[src/rtl/sprite_overlay_ctrl.sv]
// Sprite overlay controller: tear-free position handshake plus a 3-stage hit/ROM/select pipeline.
// Define SPRITE_TRANSP_EN to make pixels matching TRANSP_KEY fall through to the background.
module sprite_overlay_ctrl #(
    parameter int          SPRITE_W   = 16,
    parameter int          SPRITE_H   = 16,
    parameter logic [11:0] TRANSP_KEY = 12'h000,
    localparam int         ADDR_W     = $clog2(SPRITE_W * SPRITE_H)
) (
    input  logic              clk,
    input  logic              rst,
    input  logic [9:0]        pixel_x,
    input  logic [9:0]        pixel_y,
    input  logic              video_on,
    input  logic              frame_start,
    input  logic              sprite_en,
    input  logic              pos_valid,
    input  logic [9:0]        pos_x,
    input  logic [9:0]        pos_y,
    output logic              pos_ready,
    output logic              pos_applied,
    output logic [ADDR_W-1:0] rom_addr,
    input  logic [11:0]       sprite_pixel,
    output logic              sel,
    output logic [11:0]       sprite_colour,
    output logic              dbg_state_o
);

    // Handshake: a position transfers on a rising edge where pos_valid && pos_ready;
    // the requester must hold pos_valid/pos_x/pos_y stable until that edge.
    typedef enum logic {
        ST_IDLE    = 1'b0,
        ST_PENDING = 1'b1
    } state_t;

`ifdef SPRITE_TRANSP_EN
    localparam logic TRANSP_ACTIVE = 1'b1;
`else
    localparam logic TRANSP_ACTIVE = 1'b0;
`endif

    state_t state_q, state_d;

    logic [9:0] shadow_x_q, shadow_y_q;
    logic [9:0] act_x_q, act_y_q;
    logic       pos_applied_q;
    logic       accept, apply;

    logic [10:0]       dx, dy;
    logic              hit_s0;
    logic              hit1_q, hit2_q;
    logic [ADDR_W-1:0] rom_addr_q, rom_addr_d;
    logic              sel_q, sel_d;
    logic [11:0]       colour_q, colour_d;

    always_ff @(posedge clk) begin
        if (rst) begin
            state_q <= ST_IDLE;
        end else begin
            state_q <= state_d;
        end
    end

    always_comb begin
        state_d = state_q;
        case (state_q)
            ST_IDLE:    if (pos_valid)   state_d = ST_PENDING;
            ST_PENDING: if (frame_start) state_d = ST_IDLE;
            default:    state_d = ST_IDLE;
        endcase
    end

    always_comb begin
        pos_ready = (state_q == ST_IDLE) && !rst;
        accept    = pos_valid && pos_ready;
        apply     = (state_q == ST_PENDING) && frame_start;
    end

    // Active position only moves on frame_start, so a frame never shows two positions.
    always_ff @(posedge clk) begin
        if (rst) begin
            shadow_x_q    <= '0;
            shadow_y_q    <= '0;
            act_x_q       <= '0;
            act_y_q       <= '0;
            pos_applied_q <= 1'b0;
        end else begin
            if (accept) begin
                shadow_x_q <= pos_x;
                shadow_y_q <= pos_y;
            end
            if (apply) begin
                act_x_q <= shadow_x_q;
                act_y_q <= shadow_y_q;
            end
            pos_applied_q <= apply;
        end
    end

    // Borrow in bit 10 means the pixel lies left of / above the sprite; this also
    // prevents sprites near the right/bottom edge from wrapping to column/row 0.
    always_comb begin
        dx     = {1'b0, pixel_x} - {1'b0, act_x_q};
        dy     = {1'b0, pixel_y} - {1'b0, act_y_q};
        hit_s0 = video_on && sprite_en && !dx[10] && !dy[10] &&
                 (dx < 11'(SPRITE_W)) && (dy < 11'(SPRITE_H));
        rom_addr_d = rom_addr_q;
        if (hit_s0) begin
            rom_addr_d = ADDR_W'({11'd0, dy} * 22'(SPRITE_W) + {11'd0, dx});
        end
    end

    always_comb begin
        sel_d    = hit2_q && !(TRANSP_ACTIVE && (sprite_pixel == TRANSP_KEY));
        colour_d = sel_d ? sprite_pixel : 12'h000;
    end

    always_ff @(posedge clk) begin
        if (rst) begin
            hit1_q     <= 1'b0;
            hit2_q     <= 1'b0;
            rom_addr_q <= '0;
            sel_q      <= 1'b0;
            colour_q   <= 12'h000;
        end else begin
            hit1_q     <= hit_s0;
            hit2_q     <= hit1_q;
            rom_addr_q <= rom_addr_d;
            sel_q      <= sel_d;
            colour_q   <= colour_d;
        end
    end

    assign pos_applied   = pos_applied_q;
    assign rom_addr      = rom_addr_q;
    assign sel           = sel_q;
    assign sprite_colour = colour_q;
    assign dbg_state_o   = state_q;

endmodule

[config.mk]
export PLATFORM = ihp-sg13g2
export DESIGN_NAME = sprite_overlay_ctrl
export DESIGN_NICKNAME = d
export VERILOG_FILES = /design/src/rtl/sprite_overlay_ctrl.sv
export SDC_FILE = /design/constraint.sdc
export NUM_CORES = 1
export LEC_CHECK = 0
export BUFFER_PORTS_ARGS = -buffer_cell sg13g2_buf_4
export CORE_ASPECT_RATIO = 1.5
export CORE_MARGIN = 24
export CORE_UTILIZATION = 55
export DETAILED_ROUTE_END_ITERATION = 8
export PLACE_DENSITY_LB_ADDON = 0.3
export SYNTH_ARGS = -nofsm -noshare
export SYNTH_HDL_FRONTEND = slang
export SYNTH_SLANG_ARGS = --single-unit
[constraint.sdc]
create_clock -name clk -period 4.77 [get_ports clk]
set_input_delay 0.7155 -clock clk [delete_from_list [all_inputs] [get_ports clk]]
set_output_delay 0.7155 -clock clk [all_outputs]
set_load 0.1 [all_outputs]
Word-level counts from Yosys, hierarchy flattened
Cells that the tools add are included.
{"block": "word_totals", "wordCells": 33, "output_inout_bits": 24, "reg_bits": 65}
{"block": "op_classes", "mux": 3, "add_sub_neg": 3, "reduce_logical": 12, "bitwise": 2, "n_lt_le_gt_ge": 2}
{"cell": "11-bit by 5-bit < comparator with 1-bit output (second input constant)", "n": 2}
{"cell": "10-bit by 10-bit subtractor with 11-bit output", "n": 2}
{"cell": "8-bit adder", "n": 1}
{"cell": "1-bit logical AND", "n": 8}
{"cell": "1-bit zero test", "n": 3}
{"cell": "1-bit 2-to-1 mux", "n": 2}
{"cell": "1-bit NOT", "n": 2}
{"cell": "1-bit case mux with 2 select lines", "n": 1}
{"cell": "2-bit OR reduction", "n": 1}

Depth between registers and ports, before layout
Gate-level depths: netlist of the first run.
{"block": "depth", "ltp_word": 6, "mapped_depth": 12}

Worst setup path after synthesis of the first run
OpenSTA, ideal clock, no wires.
{"block": "synth_path", "kind": "in2reg", "startpoint": "input port pixel_x[0]", "endpoint": "register rom_addr_q[3], in the netlist rom_addr[3]", "cell_stages": 12, "t_required_ns": 4.648, "t_arrival_ns": 2.126, "path_slack_ns": 2.522, "setup_ns": 0.122, "cell_sequence": "nor2b_2 -> a221oi_1 -> buf_4 -> o21ai_1 -> and3_2 -> xnor2_1 -> nand3_1 -> nor3_1 -> and4_1 -> buf_8 -> mux2_1 -> nor2_1"}
{"block": "synth_between", "elab_chain_len": 6, "word_cells_on_any_way": 8, "cone_classes": "2 x add/sub; 1 x order compare; 5 x reduce/logical"}
{"element": "from (decl)", "line_no": "11", "rtl": "input logic [9:0] pixel_x,"}
{"element": "10-bit by 10-bit subtractor with 11-bit output *", "line_no": "102", "rtl": "dx = {1'b0, pixel_x} - {1'b0, act_x_q};"}
{"element": "branches (longest 5 deep; another with 11-bit by 5-bit < comparator with 1-bit output)"}
{"element": "to (signal assigned)", "line_no": "127", "rtl": "rom_addr_q <= rom_addr_d;"}
{"element": "to (decl)", "line_no": "51", "rtl": "logic [ADDR_W-1:0] rom_addr_q, rom_addr_d;"}
Mark *: on every way between the ends.
A chain may end at the register's enable or synchronous reset.

Worst setup path after layout of the first run
{"block": "layout_path", "startpoint": "input port pixel_x[1]", "endpoint": "register rom_addr_q[2], in the netlist rom_addr[2]"}
The elaborated chain is that of the path after synthesis.

==> results of run 1 <==
## sequential cells by signal, indices dropped and copies added, names as in the netlist
register / cells
rom_addr: 8
pos_applied: 1
hit1_q: 1
shadow_x_q: 10
hit2_q: 1
act_x_q: 10
act_y_q: 10
shadow_y_q: 10
sprite_colour: 12
sel: 1
dbg_state_o: 1
## worst max-delay path, stage by stage
cell and delay [ns]:
buf_4 0.07, nand2b_1 0.07, a221oi_1 0.41, o21ai_1 0.21, and3_2 0.15, xnor2_1 0.17
nand3_1 0.16, nor4_2 0.15, nand4_1 0.38, nand2_1 0.11, a21oi_1 0.09
## stage by stage
| step | hold slack, ns | power, uW |
|---|---|---|
| final | 0.2657 | 1303 |
| after CTS | 0.2703 | 1313 |
| after detailed placement | 0.2598 | 884.4 |
| after global routing | 0.2789 | 1355 |
| after floorplan | 0.2464 | 842.4 |
| after global placement | 0.2492 | 880.7 |
## worst paths after layout
path / start / to / cells after the start
worst max-delay path: pixel_x[1] / rom_addr[2] / 11
worst min-delay path: hit1_q / hit2_q / 1
worst min register to register: hit1_q / hit2_q / 1
worst max register to register: act_x_q[1] / rom_addr[2] / 10
## cell usage in the layout, fill, tap and decap left out, types with 9 or more instances in the layout
master and instances:
buf_8 16, nand2b_1 17, xnor2_1 17, and2_1 15, mux2_1 24, nor2b_1 41, buf_1 12, nor3_1 10
a21oi_1 22, inv_1 54, nand2_1 29, buf_4 82, nor2_1 23, nand3_1 10, tiehi 65, o21ai_1 19
a22oi_1 23, dfrbpq_1 65, a221oi_1 9
## power breakdown
group          internal (uW)  switching [uW]
logic                   59.1            56.0
registers                758            6.46
clock network            262             161
## layout make-up
type,instances,area (sq um),area share
Clock inverter,15,81.65,0.009324
Inverter,39,212.3,0.02424
Clock buffer,17,391.9,0.04476
Sequential cell,65,3184,0.3637
Multi-Input combinational cell,299,3152,0.3599
Timing Repair Buffer,93,1263,0.1442
Tie cell,65,471.7,0.05387
## logic make-up (layout without fill, tap and decap cells)
kind of cell    Yosys count  in the layout  share of synthesized area
simple gates            176            176                     0.2366
compound gates           78             78                     0.1210
flops                    65             65                     0.4725
buf+inv                  61            164                    0.05896
mux                      24             24                    0.06461
xor+xnor                 21             21                    0.04523
other cells               1             65                   0.001077
## routing by layer
metal,routed length (microns),part of all wire,vias up
Metal2,7600,0.57,1373
Metal3,4937,0.37,120
Metal1,-,-,1747
Metal4,790,0.059,3
Metal5,15,0.0011,-
==> results.md, run 1 <==
* Outcome: finished with violations
* Failing checks: fanout limit
* Io pins at 82
* Max-Cap Viols at 0
* Main area contributors after synthesis: dfrbpq_1 47%, mux2_1 6.5%, nor2b_1 5.5%, a22oi_1 3.7%, xnor2_1 3.7%
* GPL Wtd Cong at around 0.54
* Post-synth top flop: dfrbpq_1
* WL/cell at 22.50 microns
* Antenna violations before repair at 0
* Cts repair resizes at 0
* Maximum vdd drop at 0.001453 V
* Syn avg cell area at 15.82 sq um
* Setup TNS at 0 ns
* Std cell rows at 35
* Routed wire length at ~13,000 microns
* Slew headroom at 0.8111
* Layout Nets at 638
* Largest net degree at the start of global routing at 17
* Util after Layout at 0.7334
* CP Data Arrival Time at 2.70 ns
* Yosys reg bits at 65
* Vias in the first global route at 3,151
* Top Usage Layer GRT: Metal2
* Fill count at 565
* Final Hold Vio Count at 0
* Area grow syn2layout at 29.91%
* Num tapcells at 0
* Static leakage at 0.2570 uW
* Yosys top cell by area: dfrbpq_1
* Core area at 0.01194 sq mm
* DRT iter0 DRCs at approximately 220
* Starting density of the core at 0.5646
* Final Slew Violations at 0
* Critical path peak fanout at 8
* Num CTS Buffers at 17
* Post-DP HPWL at 10,980 microns
* Worst-path clk slew at 0.03 ns
* Die H at 183.6 microns
* Drt first pass iters at 4
* Post-place instance area at slightly above 0.008 sq mm
* Most frequent cells after synthesis: 65 x dfrbpq_1, 41 x nor2b_1, 39 x inv_1
* Worst slew pin tran at 0.4736 ns
* Minimum clock period at 2.487 ns
* Share of cells above drive strength 1 at 0.1703
* Final period util at 0.5213
* Post-synth top area share at 0.4725
* Port Buffer Count at 81
* H-tree depth at 4
* Cells after Synth at 426
* Design area at 0.008756 sq mm
* WS Path Type: input port to flop
* Synth Warn # at 1
* Type of the most critical hold path: flop to flop
* Antenna-violating nets left at 0
* GR Util Metal4 at 0.002553
* Finished Layout Cells at between 500 and 600
* CTS Hold Bufs at 0
* Clock skew at 0.003727 ns
* Postcts setup bufs at 0
* Root Buffer: buf_4
* Die width at 138.4 microns
* Mapped cell area at 0.006740 sq mm
* Gr ovfl total at 0
* Dominant cell by count in the synthesized netlist: dfrbpq_1
* Distinct cells, synth at 33
* Worst reg2reg setup slack at 2.50 ns
* Routing usage on Metal2 at 0.2119
* Crit start category: input port
* Vias/cell at around 5.5
* All-Layer GR Usage at 0.07458
* WP data required at 4.98 ns
* Sequential area share after synthesis at 0.4725
* Worst skew pair latency at around 0.33 ns
* ANT cells at 0
* Maximum clock path buffer count at 2
* Final WS setup at 2.283 ns
* Drt drc at 0
* CP endpoint kind: flop
* Unrepaired setup endpoints after global routing: false
* Pre-CTS WS at 1.981 ns
* First-pass GRT wire length at 20,920 microns
* Die ar. at about 0.025 sq mm
* Pwr/cell area at about 150 mW/mm^2
* Inst Count DP at 561
* DR vias at 3,243
* Clock sink count at 65
* Maximum clock rate at 0.4022 GHz
* Count of final setup violators at 0
* GR Util Metal3 at 0.09847
* Max-fanout violation count at 1
* CTS tree: built
No activity file was read; power rests on OpenSTA's default activity.
==> inputs of run 2 (changes only) <==
--- a/config.mk
+++ b/config.mk
@@ -5,10 +5,11 @@
 export SDC_FILE = /design/constraint.sdc
 export NUM_CORES = 1
 export LEC_CHECK = 0
+export ABC_AREA = 1
 export BUFFER_PORTS_ARGS = -buffer_cell sg13g2_buf_4
 export CORE_ASPECT_RATIO = 1.5
 export CORE_MARGIN = 24
-export CORE_UTILIZATION = 55
+export CORE_UTILIZATION = 50
 export DETAILED_ROUTE_END_ITERATION = 8
 export PLACE_DENSITY_LB_ADDON = 0.3
 export SYNTH_ARGS = -nofsm -noshare
==> constraint.sdc (replaced) <==
create_clock -name clk -period 2 [get_ports clk]
set_input_delay 0.3 -clock clk [delete_from_list [all_inputs] [get_ports clk]]
set_output_delay 0.3 -clock clk [all_outputs]
set_load 0.1 [all_outputs]
==> run 2 against run 1 <==
  * The flow still finishes with violations (fanout limit)
  * Hold slack worse by 0.15 ns
  * Wire length is 9.3% lower
  * Final cell count stayed put
  * Clock skew is 0.0019 ns higher
  * Largest cell class unchanged
  * Critical path depth is 6 higher
  * Sequential power is 140% higher
  * Critical path type is now flop to flop
  * Sequential cell count stayed put
  * Highest routed layer is now Metal4
==> results.md, run 2 <==
* Outcome: finished with violations
* Failing checks: fanout limit
* Cells after Synth at 411 (-3.5%)
* Worst setup path startpoint: act_x_q[0]
* Drt first pass iters at 4 (unchanged)
* Max FFs per register at 12 (unchanged)
* Critical path peak fanout at 8 (unchanged)
* Clock share of power at 0.324 (about the same)
* Die H at 185.6 microns (+1.1%)
* Cts repair resizes at 0 (unchanged)
* Syn avg cell area at 15.35 sq um (-3.0%)
* Static leakage at 0.2825 uW (+9.9%)
* Post-DP HPWL at 10,200 microns (-7.1%)
* Antenna-violating nets left at 0 (unchanged)
* Gr ovfl total at 0 (unchanged)
* Worst slew pin tran at 0.2486 ns (-0.2250 ns)
* First-pass GRT wire length at 19,400 microns (-7.3%)
* Comb power frac at 0.093 (+0.005)
* WL/cell at 20.40 microns (-9.3%)
* Num CTS Buffers at 17 (unchanged)
* Buffers & Inverters on Critical Path at 2 (+1)
* Yosys reg bits at 65 (unchanged)
* WP data required at 2.21 ns (-2.77 ns)
* CTS tree: built
* Yosys top cell by area: dfrbpq_1
* CTS Hold Bufs at 0 (unchanged)
* Distinct cells, synth at 27 (-18%)
* Maximum clock path buffer count at 2 (unchanged)
* Max-Cap Viols at 0 (unchanged)
* Type of the most critical hold path: input port to flop
* CP Data Arrival Time at 2.00 ns (-0.70 ns)
* H-tree depth at 4 (unchanged)
* Routed wire length at 12,100 microns (-9.3%)
* ANT cells at 0 (unchanged)
* Cell family with most CP delay: simple AND/OR/NAND/NOR gates
* Switching Power at 555.1 uW (+150%)
* Crit path largest cell delay at 0.22 ns (-0.19 ns)
* Clock sink count at 65 (unchanged)
* All-Layer GR Usage at 0.06897 (-0.005611)
* Core area at 0.01213 sq mm (+1.6%)
* Crit. path cell count at 17 (+6)
* Slew headroom at 0.9009 (+0.08972)
* Sw Ratio at 0.1778 (+0.005977)
* Power Internal at 2566 uW (+140%)
* Clock skew at 0.005600 ns (+0.001874 ns)
* Share of cells above drive strength 1 at 0.2513 (+0.08094)
* Leading cell type in the layout, fill and taps excluded: buf_4
* Maximum vdd drop at 0.003387 V (+130%)
* Hold path depth at 2 (+1)
* Worst-path clk slew at 0.03 ns (about the same)
* Most frequent cells after synthesis: 65 x dfrbpq_1, 65 x nand2_1, 51 x inv_1
* Std cell rows at 35 (unchanged)
* Post-synth top area share at 0.5046 (+0.03213)
* Maximum clock rate at approximately 0.56 GHz
* Antenna violations before repair at 0 (unchanged)
* Worst skew pair latency at 0.33 ns (about the same)
* Vias in the first global route at 2,997 (-4.9%)
* Io pins at 82 (unchanged)
* Slowest cell on crit path: dfrbpq_1
* CP endpoint kind: flop
* Die width at 139.7 microns (+0.96%)
* Root Buffer: buf_4
* Vias/cell at 4.761 (-13%)
* Drt drc at 0 (unchanged)
* Setup TNS at 0 ns (unchanged)
* Final Hold Vio Count at 0 (unchanged)
* Crit path cell chain: inv_4 -> nor2_2 -> o21ai_1 -> nand2_1 -> nand2_2 -> nand2_2 -> nand2_2 -> xor2_1 -> nor2_1 -> nand3_1 -> nor2_2 -> nand2_1 -> nor2_2 -> nand3_1 -> buf_2 -> nand2b_2 -> nor2b_2
* R2r worst-path depth at 17 (+7)
* WHS at 0.1118 ns (-0.1540 ns)
* Hold Crit Start: rst
* Crit start category: flop
* Unrepaired setup endpoints after global routing: false
* Minimum clock period at between 1.5 and 2 ns
* Sequential power share at 0.583 (-0.004)
* Synth Warn # at 1 (unchanged)
* GPL Wtd Cong at 0.5188 (-4.1%)
* Layout Nets at 638 (unchanged)
* Final period util at 0.8946
* Port Buffer Count at 81 (unchanged)
* Mapped cell area at 0.006310 sq mm (-6.4%)
* DR vias at 2,823 (-13%)
* Worst reg2reg startpoint: act_x_q[0]
* Pwr/cell area at 370.2 mW/mm^2 (+150%)
* Fill count at 623 (+10%)
* Postcts setup bufs at 0 (unchanged)
* Num tapcells at 0 (unchanged)
* Most frequent cells in the layout: 82 x buf_4, 66 x inv_1, 65 x nand2_1, 65 x dfrbpq_1, 65 x tiehi
* DRT iter0 DRCs at 130 (-42%)
* Starting density of the core at 0.5203 (-0.04432)
* Post-synth top flop: dfrbpq_1
* Count of final setup violators at 0 (unchanged)
* Main area contributors after synthesis: dfrbpq_1 50%, nand2_1 7.5%, o21ai_1 6.5%, xnor2_1 6.4%, nand3_1 4.5%
* WS Path Type: flop to flop
* Die ar. at 0.02593 sq mm (+2.1%)
* Sequential area share after synthesis at 0.5046 (+0.03213)
* Largest net degree at the start of global routing at 17 (unchanged)
* Final Slew Violations at 0 (unchanged)
* Max-fanout violation count at 1 (unchanged)
* Area grow syn2layout at 33.61%
[run 2: logic make-up (layout without fill, tap and decap cells)]
kind of cell / after synthesis / in the layout / synth area share
simple gates: 192 / 192 / 0.2731
buf+inv: 68 / 186 / 0.06901
flops: 65 / 65 / 0.5046
compound gates: 52 / 52 / 0.07619
xor+xnor: 33 / 33 / 0.07591
other cells: 1 / 65 / 0.001150
[run 2: metrics by stage]
stage / cells / utilization / setup slack, ns / power, uW / instance area, sq um
5_1_grt: 593 / 0.6951 / 0.01032 / 3239 / 8432
4_1_cts: 592 / 0.6945 / 0.1971 / 3139 / 8424
6_report: 593 / 0.6951 / 0.2107 / 3121 / 8432
3_3_place_gp: 560 / 0.6555 / 0.1460 / 2113 / 7951
3_5_place_dp: 560 / 0.6555 / 0.08182 / 2123 / 7951
2_1_floorplan: 475 / - / 0.2411 / 2016 / 6775
[run 2: cell type report]
cell class / instances / area, sq um / area share
tie cells: 65 / 471.7 / 0.05595
clock buffers: 17 / 391.9 / 0.04648
multi-input cells: 277 / 2683 / 0.3183
inverters: 55 / 310.3 / 0.03680
clock inverters: 15 / 81.65 / 0.009684
repair buffers: 99 / 1308 / 0.1552
flip-flops and latches: 65 / 3184 / 0.3777
[run 2: final timing paths]
| path | to | slack, ns |
|---|---|---|
| worst max-delay path | rom_addr[1] | 0.21 |
| worst min-delay path | hit2_q | 0.11 |
| worst max register to register | rom_addr[1] | 0.21 |
| worst min register to register | hit2_q | 0.26 |
[run 2: routing by layer]
layer	wire length, microns	vias up	global-route usage
Metal2	7116	1158	0.1895
Metal4	404	0	0
Metal3	4577	49	0.09794
Metal1	-	1616	-
Metal5	0	-	0
[run 2: power groups by stage]
stage / logic [uW] / registers (uW) / clock network, uW
2_1_floorplan: 177 / 1840 / 0
3_3_place_gp: 278 / 1830 / 0
3_5_place_dp: 286 / 1840 / 0
4_1_cts: 288 / 1820 / 1030
5_1_grt: 321 / 1820 / 1100
6_report: 292 / 1820 / 1010
==> inputs of run 3 (changes only) <==
--- a/config.mk
+++ b/config.mk
@@ -9,7 +9,7 @@
 export BUFFER_PORTS_ARGS = -buffer_cell sg13g2_buf_4
 export CORE_ASPECT_RATIO = 1.5
 export CORE_MARGIN = 24
-export CORE_UTILIZATION = 50
+export CORE_UTILIZATION = 55
 export DETAILED_ROUTE_END_ITERATION = 8
 export PLACE_DENSITY_LB_ADDON = 0.3
 export SYNTH_ARGS = -nofsm -noshare
==> constraint.sdc (replaced) <==
create_clock -name clk -period 2.15 [get_ports clk]
set_input_delay 0.3225 -clock clk [delete_from_list [all_inputs] [get_ports clk]]
set_output_delay 0.3225 -clock clk [all_outputs]
set_load 0.1 [all_outputs]
==> run 3 against run 2 <==
  * The run still ends with fanout limit unresolved
  * Wire length shrank 5.0%
  * First-iteration DRC count down 28%
  * Register-to-register slack better by 0.13 ns
  * Power shrank 7.4%
  * Non-clock buffer count is 2 lower
  * Clock power is 8% lower
  * Clock skew about the same
  * Critical path depth grew 1
  * Count of clock-buffer cells in the layout unchanged
  * Sequential cell count unchanged
  * Global-route usage rose by 0.073 points
  * Die area is 6.4% lower
==> results.md, run 3 (synthesis gave the netlist of run 2 again) <==
* Outcome: finished with violations
* Failing checks: fanout limit
* DRT iter0 DRCs at 94 (-28%)
* WL/cell at 19.45 microns (-4.7%)
* Worst-path clk slew at 0.03 ns (about the same)
* Num CTS Buffers at 17 (unchanged)
* Drt drc at 0 (unchanged)
* Port Buffer Count at 81 (unchanged)
* Core area at 0.01123 sq mm (-7.4%)
* CTS Hold Bufs at 0 (unchanged)
* Num tapcells at 0 (unchanged)
* Antenna-violating nets left at 0 (unchanged)
* Final Hold Vio Count at 0 (unchanged)
* All-Layer GR Usage at 0.06970 (+0.0007326)
* Worst skew pair latency at 0.33 ns (about the same)
* Largest net degree at the start of global routing at 17 (unchanged)
* ANT cells at 0 (unchanged)
* Final period util at 0.8416 (-0.05305)
* Die H at 179.2 microns (-3.5%)
* Design area at 0.008422 sq mm (-0.11%)
* Maximum clock rate at 0.5527 GHz (-1.1%)
* Root Buffer: buf_4
* Pre-CTS WS at 0.2046 ns (+0.1228 ns)
* Cts repair resizes at 0 (unchanged)
* WP data required at 2.36 ns (+0.15 ns)
* Count of final setup violators at 0 (unchanged)
* Max FFs per register at 12 (unchanged)
* Clock skew at 0.005944 ns (+0.0003437 ns)
* Clock sink count at 65 (unchanged)
* First-pass GRT wire length at 18,370 microns (-5.3%)
* Antenna violations before repair at 0 (unchanged)
* Vias in the first global route at 2,850 (-4.9%)
* Maximum vdd drop at 0.005849 V (+73%)
* Setup TNS at 0 ns (unchanged)
* Slowest cell on crit path: dfrbpq_1
* Static leakage at 0.2326 uW (-18%)
* CTS tree: built
* GPL Wtd Cong at 0.5440 (+4.9%)
* Most used cell, CP: nand2_2
* Post-place instance area at 0.007949 sq mm (about the same)
* Area grow syn2layout at 33.47%
* Postcts setup bufs at 0 (unchanged)
* Die width at 135.5 microns (-3.1%)
* Area of the multi-input gates at 0.002683 sq mm (unchanged)
* Vias/cell at 4.685 (-1.6%)
* Max-fanout violation count at 1 (unchanged)
* Slew headroom at 0.8982 (-0.002675)
* Most frequent cells in the layout: 83 x buf_4, 66 x inv_1, 65 x nand2_1, 65 x dfrbpq_1, 65 x tiehi
* Minimum clock period at 1.809 ns (+0.02015 ns)
* H-tree depth at 4 (unchanged)
* Register area at 0.003184 sq mm (unchanged)
* Io pins at 82 (unchanged)
* Critical path peak fanout at 8 (unchanged)
* Std cell rows at 34 (-2.9%)
* Post-DP HPWL at 9735 microns (-4.6%)
* Die ar. at 0.02427 sq mm (-6.4%)
* Starting density of the core at 0.5621 (+0.04179)
* Pwr/cell area at 343.0 mW/mm^2 (-7.3%)
* Crit path cell chain: inv_4 -> nor2_2 -> o21ai_1 -> nand2_1 -> nand2_2 -> nand2_2 -> nand2_2 -> nand2_2 -> nand2_2 -> xnor2_1 -> nand3_1 -> nor2_2 -> nand2_1 -> nor2_2 -> nand3_1 -> buf_1 -> nand2b_2 -> nor2b_2
* Layout Nets at 636 (-0.31%)
* Final Slew Violations at 0 (unchanged)
* DR vias at 2,769 (-1.9%)
* CP Data Arrival Time at 2.02 ns (+0.02 ns)
* Final WS setup at 0.3406 ns (+0.1299 ns)
* Fill count at 518 (-17%)
* Crit path largest cell delay at 0.21 ns (about the same)
* WS Path Type: flop to flop
* Crit start category: flop
* Gr ovfl total at 0 (unchanged)
* Max-Cap Viols at 0 (unchanged)
* Maximum clock path buffer count at 2 (unchanged)
* CP endpoint kind: flop
* Worst slew pin tran at 0.2553 ns (+0.006709 ns)
* Unrepaired setup endpoints after global routing: false
* Routed wire length at 11,500 microns (-5.0%)
* Share of cells above drive strength 1 at 0.2521 (+0.0008503)
* Drt first pass iters at 4 (unchanged)
* Util after Layout at 0.7502 (+0.05502)
* Leading cell type in the layout, fill and taps excluded: buf_4
* Type of the most critical hold path: input port to flop
[run 3: path summary, 6_finish.rpt]
kind                            slack [ns]           to        from  cells after the start
worst min-delay path                  0.13       hit2_q         rst                      2
worst min register to register        0.26       hit2_q      hit1_q                      1
worst max-delay path                  0.34  rom_addr[0]  act_x_q[0]                     18
worst max register to register        0.34  rom_addr[0]  act_x_q[0]                     18
[run 3: cell type report]
cell class,instances,area share
Clock buffer,17,0.04653
Clock inverter,15,0.009694
Inverter,55,0.03684
Multi-Input combinational cell,277,0.3186
Sequential cell,65,0.3781
Tie cell,65,0.05601
Timing Repair Buffer,97,0.1542
[run 3: worst max-delay path: cells and delay by family, from the launching register on]
kind	cells	cell delay (ns)
xor gates and xnor gates	1	0.13
AOI/OAI and AO/OA	1	0.10
DFF	1	0.21
and+or+nand+nor	14	0.98
buffers and inverters	2	0.25
[run 3: power by group]
| group | internal (uW) | total (uW) | switching (uW) |
|---|---|---|---|
| clock network | 581 | 930 | 350 |
| registers | 1680 | 1690 | 12.1 |
| logic | 126 | 267 | 140 |
| total | 2390 | 2890 | 502 |
[run 3: metal layers]
metal,global-route usage,vias to the layer above,routed length [microns]
Metal5,0,-,0
Metal4,0,0,367
Metal3,0.1018,57,4469
Metal2,0.1866,1103,6658
Metal1,-,1609,-
[run 3: through the flow]
step,hold WS [ns],total power (uW),std cells
2_1_floorplan,0.2432,1876,475
3_3_place_gp,0.2505,1964,559
3_5_place_dp,0.2543,1973,559
4_1_cts,0.1187,2911,591
5_1_grt,0.1111,2997,591
6_report,0.1336,2889,591
